## src/rtl/gc_sched_pkg.sv

```systemverilog
// Shared types for the graphics command scheduler: opcodes, FSM states,
// the queued command record and small opcode helpers.
package gc_sched_pkg;

  typedef enum logic [7:0] {
    OP_NOP      = 8'h00,
    OP_FONT     = 8'h02,
    OP_BG       = 8'h03,
    OP_CLR_SCR  = 8'h04,
    OP_CLR_LINE = 8'h05
  } gc_op_e;

  typedef enum logic [2:0] {
    IDLE,
    DECODE,
    WAIT_VS,
    CLR_START,
    CLR_ACK,
    CLR_DONE
  } sched_state_e;

  // op is kept as a raw byte so illegal opcodes survive the FIFO and can be
  // flagged at decode time.
  typedef struct packed {
    logic [7:0] op;
    logic [7:0] arg;
  } gc_cmd_t;

  // Start-pulse instruction byte for a clear: 0x04 or 0x05 by the op LSB.
  function automatic logic [7:0] clr_instr(input logic op_lsb);
    return {5'b0, 1'b1, 1'b0, op_lsb};
  endfunction

  function automatic logic is_valid_op(input logic [7:0] op);
    return op inside {OP_FONT, OP_BG, OP_CLR_SCR, OP_CLR_LINE};
  endfunction

endpackage

```

## src/rtl/gc_cmd_scheduler_if.sv

```systemverilog
// CPU-side command handshake into the scheduler.
interface gc_cmd_scheduler_if;
  logic       cmd_valid;
  logic       cmd_ready;
  logic [7:0] cmd_op;
  logic [7:0] cmd_arg;

  modport master (output cmd_valid, output cmd_op, output cmd_arg, input cmd_ready);
  modport slave  (input cmd_valid, input cmd_op, input cmd_arg, output cmd_ready);
endinterface

```

## src/rtl/gc_cmd_fifo.sv

```systemverilog
// Command FIFO. Pointers carry one extra wrap bit so full and empty can be
// told apart without a separate occupancy counter.
module gc_cmd_fifo
  import gc_sched_pkg::*;
#(
  parameter int FIFO_DEPTH = 4
) (
  input  logic    clk,
  input  logic    rst,
  input  logic    push,
  input  gc_cmd_t wr_data,
  input  logic    pop,
  output gc_cmd_t rd_data,
  output logic    full,
  output logic    empty
);
  localparam int AW = $clog2(FIFO_DEPTH);

  gc_cmd_t       mem [FIFO_DEPTH];
  logic [AW:0]   wptr, rptr;

  assign full    = (wptr[AW] != rptr[AW]) && (wptr[AW-1:0] == rptr[AW-1:0]);
  assign empty   = (wptr == rptr);
  assign rd_data = mem[rptr[AW-1:0]];

  // storage write; contents are don't-care until the pointers cover them
  always_ff @(posedge clk) begin
    if (push && !full) mem[wptr[AW-1:0]] <= wr_data;
  end

  // pointer update
  always_ff @(posedge clk or posedge rst) begin
    if (rst) begin
      wptr <= '0;
      rptr <= '0;
    end else begin
      if (push && !full) wptr <= wptr + (AW+1)'(1);
      if (pop && !empty) rptr <= rptr + (AW+1)'(1);
    end
  end
endmodule

```

## src/rtl/gc_cmd_scheduler.sv

```systemverilog
// Graphics command scheduler: queues CPU commands and issues them one at a
// time to the graphics card. Colour changes wait for a v_sync falling edge;
// clears pulse the engine start and wait for clear_busy to rise and fall.
// Optional statistics counters (cmd_count, drop_count) exist only when
// GC_SCHED_STATS_EN is defined.
module gc_cmd_scheduler
  import gc_sched_pkg::*;
#(
  parameter int FIFO_DEPTH  = 4,
  parameter int ACK_TIMEOUT = 16
) (
  input  logic                 clk,
  input  logic                 rst,
  gc_cmd_scheduler_if.slave    cmd,
  input  logic                 v_sync,
  input  logic                 clear_busy,
  output logic [7:0]           gc_instruction,
  output logic [7:0]           gc_color,
  output logic [4:0]           gc_row,
  output logic                 busy,
  output logic                 err
`ifdef GC_SCHED_STATS_EN
  ,
  output logic [15:0]          cmd_count,
  output logic [7:0]           drop_count
`endif
);
  localparam int TW = $clog2(ACK_TIMEOUT + 1);

  sched_state_e  state;
  gc_cmd_t       cur;
  gc_cmd_t       head;
  gc_cmd_t       wr_cmd;
  logic [TW-1:0] ack_cnt;
  logic          vs_q;
  logic          vs_fall;
  logic          ack_last;
  logic          fifo_full;
  logic          fifo_empty;
  logic          pop;

  assign wr_cmd        = {cmd.cmd_op, cmd.cmd_arg};
  assign cmd.cmd_ready = !fifo_full;
  assign pop           = (state == IDLE) && !fifo_empty;
  assign vs_fall       = vs_q && !v_sync;
  assign ack_last      = (ack_cnt == TW'(ACK_TIMEOUT - 1));
  assign busy          = !fifo_empty || (state != IDLE);

  gc_cmd_fifo #(.FIFO_DEPTH(FIFO_DEPTH)) u_fifo (
    .clk     (clk),
    .rst     (rst),
    .push    (cmd.cmd_valid),
    .wr_data (wr_cmd),
    .pop     (pop),
    .rd_data (head),
    .full    (fifo_full),
    .empty   (fifo_empty)
  );

  // sequencer FSM with registered card-facing outputs
  always_ff @(posedge clk or posedge rst) begin
    if (rst) begin
      state          <= IDLE;
      cur            <= '0;
      ack_cnt        <= '0;
      vs_q           <= 1'b0;
      gc_instruction <= '0;
      gc_color       <= '0;
      gc_row         <= '0;
      err            <= 1'b0;
    end else begin
      vs_q <= v_sync;
      case (state)
        IDLE: begin
          if (!fifo_empty) begin
            cur   <= head;
            state <= DECODE;
          end
        end
        DECODE: begin
          case (cur.op)
            OP_FONT, OP_BG: begin
              gc_instruction <= cur.op;
              gc_color       <= cur.arg;
              state          <= WAIT_VS;
            end
            OP_CLR_SCR, OP_CLR_LINE: begin
              gc_instruction <= clr_instr(cur.op[0]);
              gc_row         <= (cur.op == OP_CLR_LINE) ? cur.arg[4:0] : 5'd0;
              state          <= CLR_START;
            end
            default: begin
              err   <= 1'b1;
              state <= IDLE;
            end
          endcase
        end
        // hold the colour instruction until the frame boundary
        WAIT_VS: begin
          if (vs_fall) begin
            gc_instruction <= '0;
            state          <= IDLE;
          end
        end
        CLR_START: begin
          gc_instruction <= '0;
          ack_cnt        <= '0;
          state          <= CLR_ACK;
        end
        // engine must acknowledge within ACK_TIMEOUT cycles or the clear is abandoned
        CLR_ACK: begin
          if (clear_busy) begin
            state <= CLR_DONE;
          end else if (ack_last) begin
            err   <= 1'b1;
            state <= IDLE;
          end else begin
            ack_cnt <= ack_cnt + TW'(1);
          end
        end
        CLR_DONE: begin
          if (!clear_busy) state <= IDLE;
        end
        default: state <= IDLE;
      endcase
    end
  end

`ifdef GC_SCHED_STATS_EN
  logic ev_drop;
  logic ev_done;

  assign ev_drop = ((state == DECODE) && !is_valid_op(cur.op)) ||
                   ((state == CLR_ACK) && !clear_busy && ack_last);
  assign ev_done = ((state == WAIT_VS) && vs_fall) ||
                   ((state == CLR_DONE) && !clear_busy);

  // command and drop statistics; drop counter saturates
  always_ff @(posedge clk or posedge rst) begin
    if (rst) begin
      cmd_count  <= '0;
      drop_count <= '0;
    end else begin
      if (ev_drop || ev_done) cmd_count <= cmd_count + 16'd1;
      if (ev_drop && (drop_count != 8'hFF)) drop_count <= drop_count + 8'd1;
    end
  end
`endif

endmodule

```

## src/flat_wrapper.sv

```systemverilog
// flat-port wrapper written by rule: the top's interface ports become plain ports
module gc_cmd_scheduler_flat import gc_sched_pkg::*;
#(
  parameter int FIFO_DEPTH  = 4,
  parameter int ACK_TIMEOUT = 16
)
  (clk, rst, v_sync, clear_busy, gc_instruction, gc_color, gc_row, busy, err, cmd_cmd_valid, cmd_cmd_op, cmd_cmd_arg, cmd_cmd_ready);
  gc_cmd_scheduler_if cmd_i ();
  input  logic clk;
  input  logic rst;
  input  logic v_sync;
  input  logic clear_busy;
  output logic [7:0] gc_instruction;
  output logic [7:0] gc_color;
  output logic [4:0] gc_row;
  output logic busy;
  output logic err;
  input wire logic [$bits(cmd_i.cmd_valid)-1:0] cmd_cmd_valid;
  input wire logic [$bits(cmd_i.cmd_op)-1:0] cmd_cmd_op;
  input wire logic [$bits(cmd_i.cmd_arg)-1:0] cmd_cmd_arg;
  output wire logic [$bits(cmd_i.cmd_ready)-1:0] cmd_cmd_ready;
  assign cmd_i.cmd_valid = cmd_cmd_valid;
  assign cmd_i.cmd_op = cmd_cmd_op;
  assign cmd_i.cmd_arg = cmd_cmd_arg;
  assign cmd_cmd_ready = cmd_i.cmd_ready;
  gc_cmd_scheduler #(.FIFO_DEPTH(FIFO_DEPTH), .ACK_TIMEOUT(ACK_TIMEOUT)) u_core (.clk(clk), .rst(rst), .cmd(cmd_i), .v_sync(v_sync), .clear_busy(clear_busy), .gc_instruction(gc_instruction), .gc_color(gc_color), .gc_row(gc_row), .busy(busy), .err(err));
endmodule
```

## config.mk

```make
export PLATFORM = asap7
export DESIGN_NAME = gc_cmd_scheduler_flat
export DESIGN_NICKNAME = d
export VERILOG_FILES = /design/src/rtl/gc_sched_pkg.sv /design/src/rtl/gc_cmd_scheduler_if.sv /design/src/rtl/gc_cmd_fifo.sv /design/src/rtl/gc_cmd_scheduler.sv /design/src/flat_wrapper.sv
export SDC_FILE = /design/constraint.sdc
export NUM_CORES = 1
export LEC_CHECK = 0
export BUFFER_PORTS_ARGS = -buffer_cell BUFx2_ASAP7_75t_R
export CORE_AREA = 1 1 17.8 18
export CORNER = TC
export CTS_CLUSTER_SIZE = 25
export DETAILED_ROUTE_END_ITERATION = 12
export DIE_AREA = 0 0 18.8 19
export SLEW_MARGIN = 20
export SYNTH_ARGS = -nofsm -noshare
export SYNTH_HDL_FRONTEND = slang
export SYNTH_HIERARCHICAL = 1
export SYNTH_MINIMUM_KEEP_SIZE = 0
export SYNTH_SLANG_ARGS = --single-unit
```

## constraint.sdc

```tcl
# times in ps, capacitances in fF
create_clock -name clk -period 430 [get_ports clk]
set_input_delay 21.5 -clock clk [delete_from_list [all_inputs] [get_ports clk]]
set_output_delay 21.5 -clock clk [all_outputs]
set_load 1 [all_outputs]
```

==> results.md, run 1 <==
- Vias in the first global route: 5,078
- Leakage dissipation: 0.0778 uW
- DP HPWL: 1.04 mm
- Remaining antenna violation count: 0
- Width of the die: 18.8 um
- Hold bufs inserted after CTS: 64
- Least-Margin Pin Slew: 248 ps
- Startpoint type of the worst setup path: register
- Routed via count divided by cell count: 6.28
- Routed length per instance: 1.83 um
- Post-CTS Setup Repair Bufs: 0
- Worst setup startpoint: u_core/u_fifo/rptr[0]
- Most used standard cell by instance count after synthesis: INVx1_ASAP7_75t_R
- Post-Route Utilization: 35.9%
- Clock slew seen by the registers of the worst setup and hold paths: 15 ps
- TritonCTS clock tree: built
- Worst-skew pair later-pin latency: 83 ps
- Post-CTS sizing: 0
- Post-Route Skew: 5.67 ps
- Fraction of registers with async set/reset: 45.3%
- Data arrival time of the critical path: 357 ps
- First-pass GRT wire length: 2.57 mm
- Vertical die dimension: 19 um
- Critical path peak fanout: 20
- Status: finished clean
- Cell types with the highest counts after synthesis: INVx1_ASAP7_75t_R, NAND2x1_ASAP7_75t_R, DFFHQNx1_ASAP7_75t_R
- Initial DRC Count: 102
- Primary flip-flop cell chosen by synthesis mapping: DFFHQNx1_ASAP7_75t_R
- Die area: 357 um2
- Syn avg cell area: 0.139 um2
- Post-synth top area share: 24.2%
- Share of power burned in combinational logic: 43.8%
- Synth-to-Final Area Change: 21.0%
- Clk sinks: 117
- Initial core utilization: 29.6%
- Worst-case vdd ir drop: 0.00460 V
- Routed WL: 1.63 mm
- RSZ-0062 raised after global routing: no
- Cell-internal power: 1250 uW
- M4 routed wirelength: 123 um
- Area inside the core boundary: 280 um2
- # H-tree levels: 4
- Global-route congestion overflow total: 0
- Number of fill cells in the layout: 1,374
- Final weighted congestion of routability-driven global placement: 0.539
- Root buffer cell: BUFx4_ASAP7_75t_R
- Total number of vias: 5,597
- Accumulated negative setup slack: 0 ps
- Pin count of the biggest net entering global routing: 67
- Cell area after synthesis: 83.0 um2
- Endpoints failing hold: 0
- M3 wire length: 771 um
- Area occupied by registers: 38.8 um2
- Cell types occupying the most area after synthesis: DFFASRHQNx1_ASAP7_75t_R, DFFHQNx1_ASAP7_75t_R, NAND2x1_ASAP7_75t_R
- Pwr dens: 18,900 mW/mm2
- Reg power frac: 34.3%
- Worst-case reg-to-reg path depth: 6
- Deepest clock path buffer count: 2
- Max Clock Freq: 2640 MHz
- Worst slew margin relative to its limit: 22.4%
- Synth Register Bits: 117
- Final number of setup-violating endpoints: 0
- Count of synthesis-stage warnings from yosys: 34
- Kind of critical path: register to output pin
- RR Startpoint: u_core/u_fifo/rptr[1]
- Drc violations: 0
- Slew Viols, Final: 0
- Port bufs: 44
- Sequential fraction of the synthesis area: 46.7%
- Capture point of the worst reg-to-reg path: u_core/cur[9]
- Synth area leader: DFFASRHQNx1_ASAP7_75t_R
- Flop2flop setup slack: 87 ps
- Clock network fraction of total power: 21.8%
- Placement row count: 62
- Layout cell share with drive strength beyond 1: 37.4%
- Number of antenna repair diodes: 0
- Total track usage: 5.67%
- Required time at the worst-slack endpoint: 409 ps
- Fraction of power spent switching nets: 34.0%
- Pwr Total: 1900 uW
- Class of the worst hold path: input pin to register
- Count of pins on the block boundary: 45
- Distinct cell type count after synthesis: 43
- Endpoint of the worst setup timing path: cmd_cmd_ready
- Worst setup EP type: output pin
- Shortest clock period the worst path allows after layout: 379 ps
- Total Nets Final: 775
- Cells after synthesis: 599
- Switching Power: 647 uW
- Area taken by multi-input logic gates: 37.5 um2
- Post-route clock period utilization: 88.1%
- Detailed Routing Iterations Pass 1: 4
- Count of maximum capacitance violations: 0
- Number of clock buffers inserted by TritonCTS: 17
- Wire length on M2: 710 um
==> cell families after synthesis <==
logic type             synth area share (%)
AND/OR/NAND/NOR                        20.0
XOR/XNOR                               2.16
flip-flops                             46.7
AO/OA/AOI/OAI                          22.9
other                                 0.105
buffers and inverters                  8.13
==> cells in the final DEF, fill, tap and decap left out, drive strengths merged, types with 12 or more instances in the layout <==
master     instances
NAND2             72
DFFASRHQN         53
DFFHQN            64
OA21              50
AND3              48
NOR2              28
AOI21             18
AO21              54
INV               86
TIEHI             53
OA211             25
AND2              12
BUF              146
AO22              16
==> flip-flops by register name (all words and copies together) (netlist names) <==
name,cells
u_core/u_fifo/mem,64
u_core/cur,16
u_core/gc_color,8
u_core/gc_instruction,8
u_core/ack_cnt,5
u_core/gc_row,5
u_core/state,3
u_core/u_fifo/rptr,3
u_core/u_fifo/wptr,3
u_core/err,1
u_core/vs_q,1
==> power by group through the flow <==
stage | clock network, uW | registers, uW | logic [uW]
2_1_floorplan | 0 | 644 | 736
3_5_place_dp | 0 | 663 | 801
4_1_cts | 418 | 654 | 833
3_3_place_gp | 0 | 664 | 795
6_report | 415 | 653 | 834
5_1_grt | 430 | 662 | 877
==> worst min path at each step <==
stage	from	to	slack, ps	cells past startpoint
after floorplan	v_sync	u_core/vs_q	11	0
after global placement	v_sync	u_core/vs_q	28	1
after detailed placement	v_sync	u_core/vs_q	29	1
after CTS	cmd_cmd_arg[0]	u_core/u_fifo/mem[0][0]	0.06	4
after global routing	cmd_cmd_arg[7]	u_core/u_fifo/mem[0][7]	0.8	4
final	clear_busy	u_core/state[0]	2	6
==> cell type report <==
class | count | area share (%)
clock buffer | 25 | 5.37
timing repair buffer | 121 | 8.88
clock inverter | 7 | 0.580
tie | 53 | 2.31
sequential | 117 | 38.5
multi-input combinational | 365 | 37.3
inverter | 79 | 3.47
tap | 124 | 3.60
==> metal layers <==
| metal | global-route usage [%] | vias to the layer above | share of wire, % |
|---|---|---|---|
| M3 | 10.8 | 230 | 47 |
| M1 | - | 2247 | - |
| M4 | 1.94 | 25 | 7.5 |
| M6 | 0 | 0 | 0 |
| M7 | 0 | - | 0 |
| M2 | 13.8 | 3095 | 44 |
| M5 | 1.29 | 0 | 1.5 |
==> worst max-delay path, cell delays in order, from the launching register on <==
cell,delay (ps)
DFFASRHQNx1_ASAP7_75t_R,65
BUFx3_ASAP7_75t_R,42
XOR2x1_ASAP7_75t_R,35
OR3x1_ASAP7_75t_R,43
BUFx3_ASAP7_75t_R,39
INVx2_ASAP7_75t_R,17
INVx1_ASAP7_75t_R,10
BUFx2_ASAP7_75t_R,19
==> stage by stage <==
stage,worst slack [ps],area [um2],hold slack [ps],instances
after detailed placement,97.4,89.4,29.0,789
after CTS,47.0,100,0.0582,885
after global routing,33.2,101,0.760,891
final,51.2,101,2.05,891
after floorplan,113,85.3,11.1,650
after global placement,101,89.4,28.4,789
(Power assumes the default switching activity.)
==> inputs of run 2 (changes only) <==
--- a/config.mk
+++ b/config.mk
@@ -6,11 +6,12 @@
 export NUM_CORES = 1
 export LEC_CHECK = 0
 export BUFFER_PORTS_ARGS = -buffer_cell BUFx2_ASAP7_75t_R
-export CORE_AREA = 1 1 17.8 18
+export CORE_AREA = 1 1 14.2 14.4
 export CORNER = TC
 export CTS_CLUSTER_SIZE = 25
 export DETAILED_ROUTE_END_ITERATION = 12
-export DIE_AREA = 0 0 18.8 19
+export DIE_AREA = 0 0 15.2 15.4
+export PLACE_DENSITY = 0.68
 export SLEW_MARGIN = 20
 export SYNTH_ARGS = -nofsm -noshare
 export SYNTH_HDL_FRONTEND = slang
==> constraint.sdc (replaced) <==
# times in ps, capacitances in fF
create_clock -name clk -period 397 [get_ports clk]
set_input_delay 19.85 -clock clk [delete_from_list [all_inputs] [get_ports clk]]
set_output_delay 19.85 -clock clk [all_outputs]
set_load 1 [all_outputs]
==> results.md, run 2 (synthesis results as in run 1) <==
- Post-route clock period utilization: 90.3%
- Worst-case reg-to-reg path depth: 7 (+1)
- Total number of vias: 5,677 (+1.4%)
- Hold Crit Depth: 5 (-1)
- Post-Route Skew: 4.78 ps (-0.883 ps)
- Startpoint type of the worst setup path: register
- Required time at the worst-slack endpoint: 377 ps (-31 ps)
- Status: finished clean
- RSZ-0062 raised after global routing: no
- Total track usage: 8.59% (+2.9 points)
- Number of clock buffers inserted by TritonCTS: 17 (unchanged)
- Number of fill cells in the layout: 905 (-34%)
- Worst-case vdd ir drop: 0.00703 V (+53%)
- Worst slew margin relative to its limit: 33.1% (+11 points)
- Cells after DPL: 765 (-3.0%)
- Routed WL: 1.58 mm (-3.4%)
- Root buffer cell: BUFx4_ASAP7_75t_R
- Least-Margin Pin Slew: 214 ps (-34.2 ps)
- Critical path peak fanout: 18 (-10%)
- Slew Viols, Final: 0 (unchanged)
- Final weighted congestion of routability-driven global placement: 0.552 (+2.5%)
- Shortest clock period the worst path allows after layout: 358 ps
- Deepest clock path buffer count: 2 (unchanged)
- Worst-skew pair later-pin latency: 82 ps (about the same)
- Most common cell after layout, fill and taps aside: BUFx2_ASAP7_75t_R
- Number of antenna repair diodes: 0 (unchanged)
- Routed via count divided by cell count: 6.51 (+3.6%)
- Endpoints failing hold: 0 (unchanged)
- Leakage dissipation: 0.0777 uW (-0.12%)
- Worst setup startpoint: u_core/u_fifo/wptr[0]
- Final number of setup-violating endpoints: 0 (unchanged)
- Area inside the core boundary: 174 um2 (-38%)
- Count of maximum capacitance violations: 0 (unchanged)
- Clock slew seen by the registers of the worst setup and hold paths: 14 ps (about the same)
- # H-tree levels: 4 (unchanged)
- Top library cells by usage in the layout, fill and taps aside: BUFx2_ASAP7_75t_R, INVx1_ASAP7_75t_R, NAND2x1_ASAP7_75t_R
- Die area: 234 um2 (-34%)
- Global-route congestion overflow total: 0 (unchanged)
- Pwr dens: 20,400 mW/mm2 (+7.6%)
- Vertical die dimension: 15.4 um (-19%)
- Routed length per instance: 1.81 um (-1.3%)
- Initial core utilization: 47.8% (+18 points)
- Capture point of the worst reg-to-reg path: u_core/u_fifo/rptr[2]
- TritonCTS clock tree: built
- Count of placed standard cells in the final layout, fillers left out: 872 (-2.1%)
- RR Startpoint: u_core/u_fifo/wptr[0]
- Accumulated negative setup slack: 0 ps (unchanged)
- Port bufs: 44 (unchanged)
- Data arrival time of the critical path: 338 ps (-19 ps)
- First-pass GRT wire length: 2.59 mm (+0.82%)
- Remaining antenna violation count: 0 (unchanged)
- Kind of critical path: register to output pin
- Layout cell share with drive strength beyond 1: 38.0% (+0.57 points)
- Detailed Routing Iterations Pass 1: 4 (unchanged)
- Width of the die: 15.2 um (-19%)
- Beginning of the worst hold path: v_sync
- Placement row count: 49 (-21%)
- Vias in the first global route: 5,431 (+7.0%)
- Initial DRC Count: 86 (-16%)
- Drc violations: 0 (unchanged)
- Clk sinks: 117 (unchanged)
- Post-CTS Setup Repair Bufs: 0 (unchanged)
- Total Nets Final: 782 (+0.90%)
- Max Clock Freq: 2790 MHz
- Worst Hold Slack: 9.78 ps (+7.74 ps)
- Pin count of the biggest net entering global routing: 67 (unchanged)
- Worst setup EP type: output pin
- Class of the worst hold path: input pin to register
- Flop2flop setup slack: 75 ps (-12 ps)
- Hold Path Sink: u_core/vs_q
- DP HPWL: 1.01 mm (-3.4%)
- Synth-to-Final Area Change: 20.3%
- Flip-flop count of the largest register after layout: 64 (unchanged)
- Count of pins on the block boundary: 45 (unchanged)
-- run 2: changes by cell type in the layout (fill, tap and decap cells not counted), sizes merged --
cell	change
BUF	+9
INV	-2
-- run 2: cell type report --
cell class              count  area [um2]  area share, %
clock buffers              27        5.18           5.18
well taps                  98        2.86           2.86
repair buffers            128        9.52           9.53
inverters                  79        3.48           3.49
tie cells                  53        2.32           2.32
flip-flops and latches    117        38.8           38.8
multi-input cells         365        37.5           37.5
clock inverters             5       0.365          0.365
-- run 2: worst max-delay path by stage --
| stage | to | slack (ps) | cells past startpoint |
|---|---|---|---|
| CTS | cmd_cmd_ready | 36 | 6 |
| detailed placement | u_core/u_fifo/rptr[2] | 81 | 7 |
| floorplan | u_core/u_fifo/rptr[2] | 80 | 9 |
| finish | cmd_cmd_ready | 39 | 6 |
| global route | cmd_cmd_ready | 26 | 6 |
| global placement | u_core/u_fifo/rptr[2] | 85 | 7 |
-- run 2: per-stage QoR --
stage	power [uW]	setup slack (ps)	utilization (%)	instance area, um2
final	2030	38.7	57.6	99.9
after global routing	2110	25.6	57.6	99.9
after CTS	2040	36.3	57.6	99.9
after detailed placement	1590	81.4	51.2	88.9
after global placement	1580	85.3	51.2	88.9
after floorplan	1490	79.9	-	85.3
-- run 2: where the power goes --
part           internal [uW]  switching (uW)  total [uW]
clock network            268             145         414
logic                    475             435         911
registers                600             110         710
-- run 2: metal layers --
| layer | GRT usage (%) | wire, um | vias to the layer above |
|---|---|---|---|
| M7 | 0 | 0 | - |
| M6 | 0 | 0 | 0 |
| M5 | 2.49 | 36 | 0 |
| M4 | 2.48 | 138 | 37 |
| M3 | 17.6 | 790 | 288 |
| M2 | 19.4 | 610 | 3091 |
| M1 | - | - | 2261 |
-- run 2: critical path: stages (launching register included) --
cell and delay (ps):
DFFASRHQNx1_ASAP7_75t_R 87, XOR2x1_ASAP7_75t_R 40, OR3x1_ASAP7_75t_R 43, BUFx3_ASAP7_75t_R 41
INVx2_ASAP7_75t_R 16, INVx1_ASAP7_75t_R 9, BUFx2_ASAP7_75t_R 19
-- run 2: what timing repair did --
item                                    4_1_cts  5_1_grt
hold buffers                                 75        0
gates resized for setup                       0        0
endpoints found under the hold margin       121        0
endpoints found under the setup margin        0        0
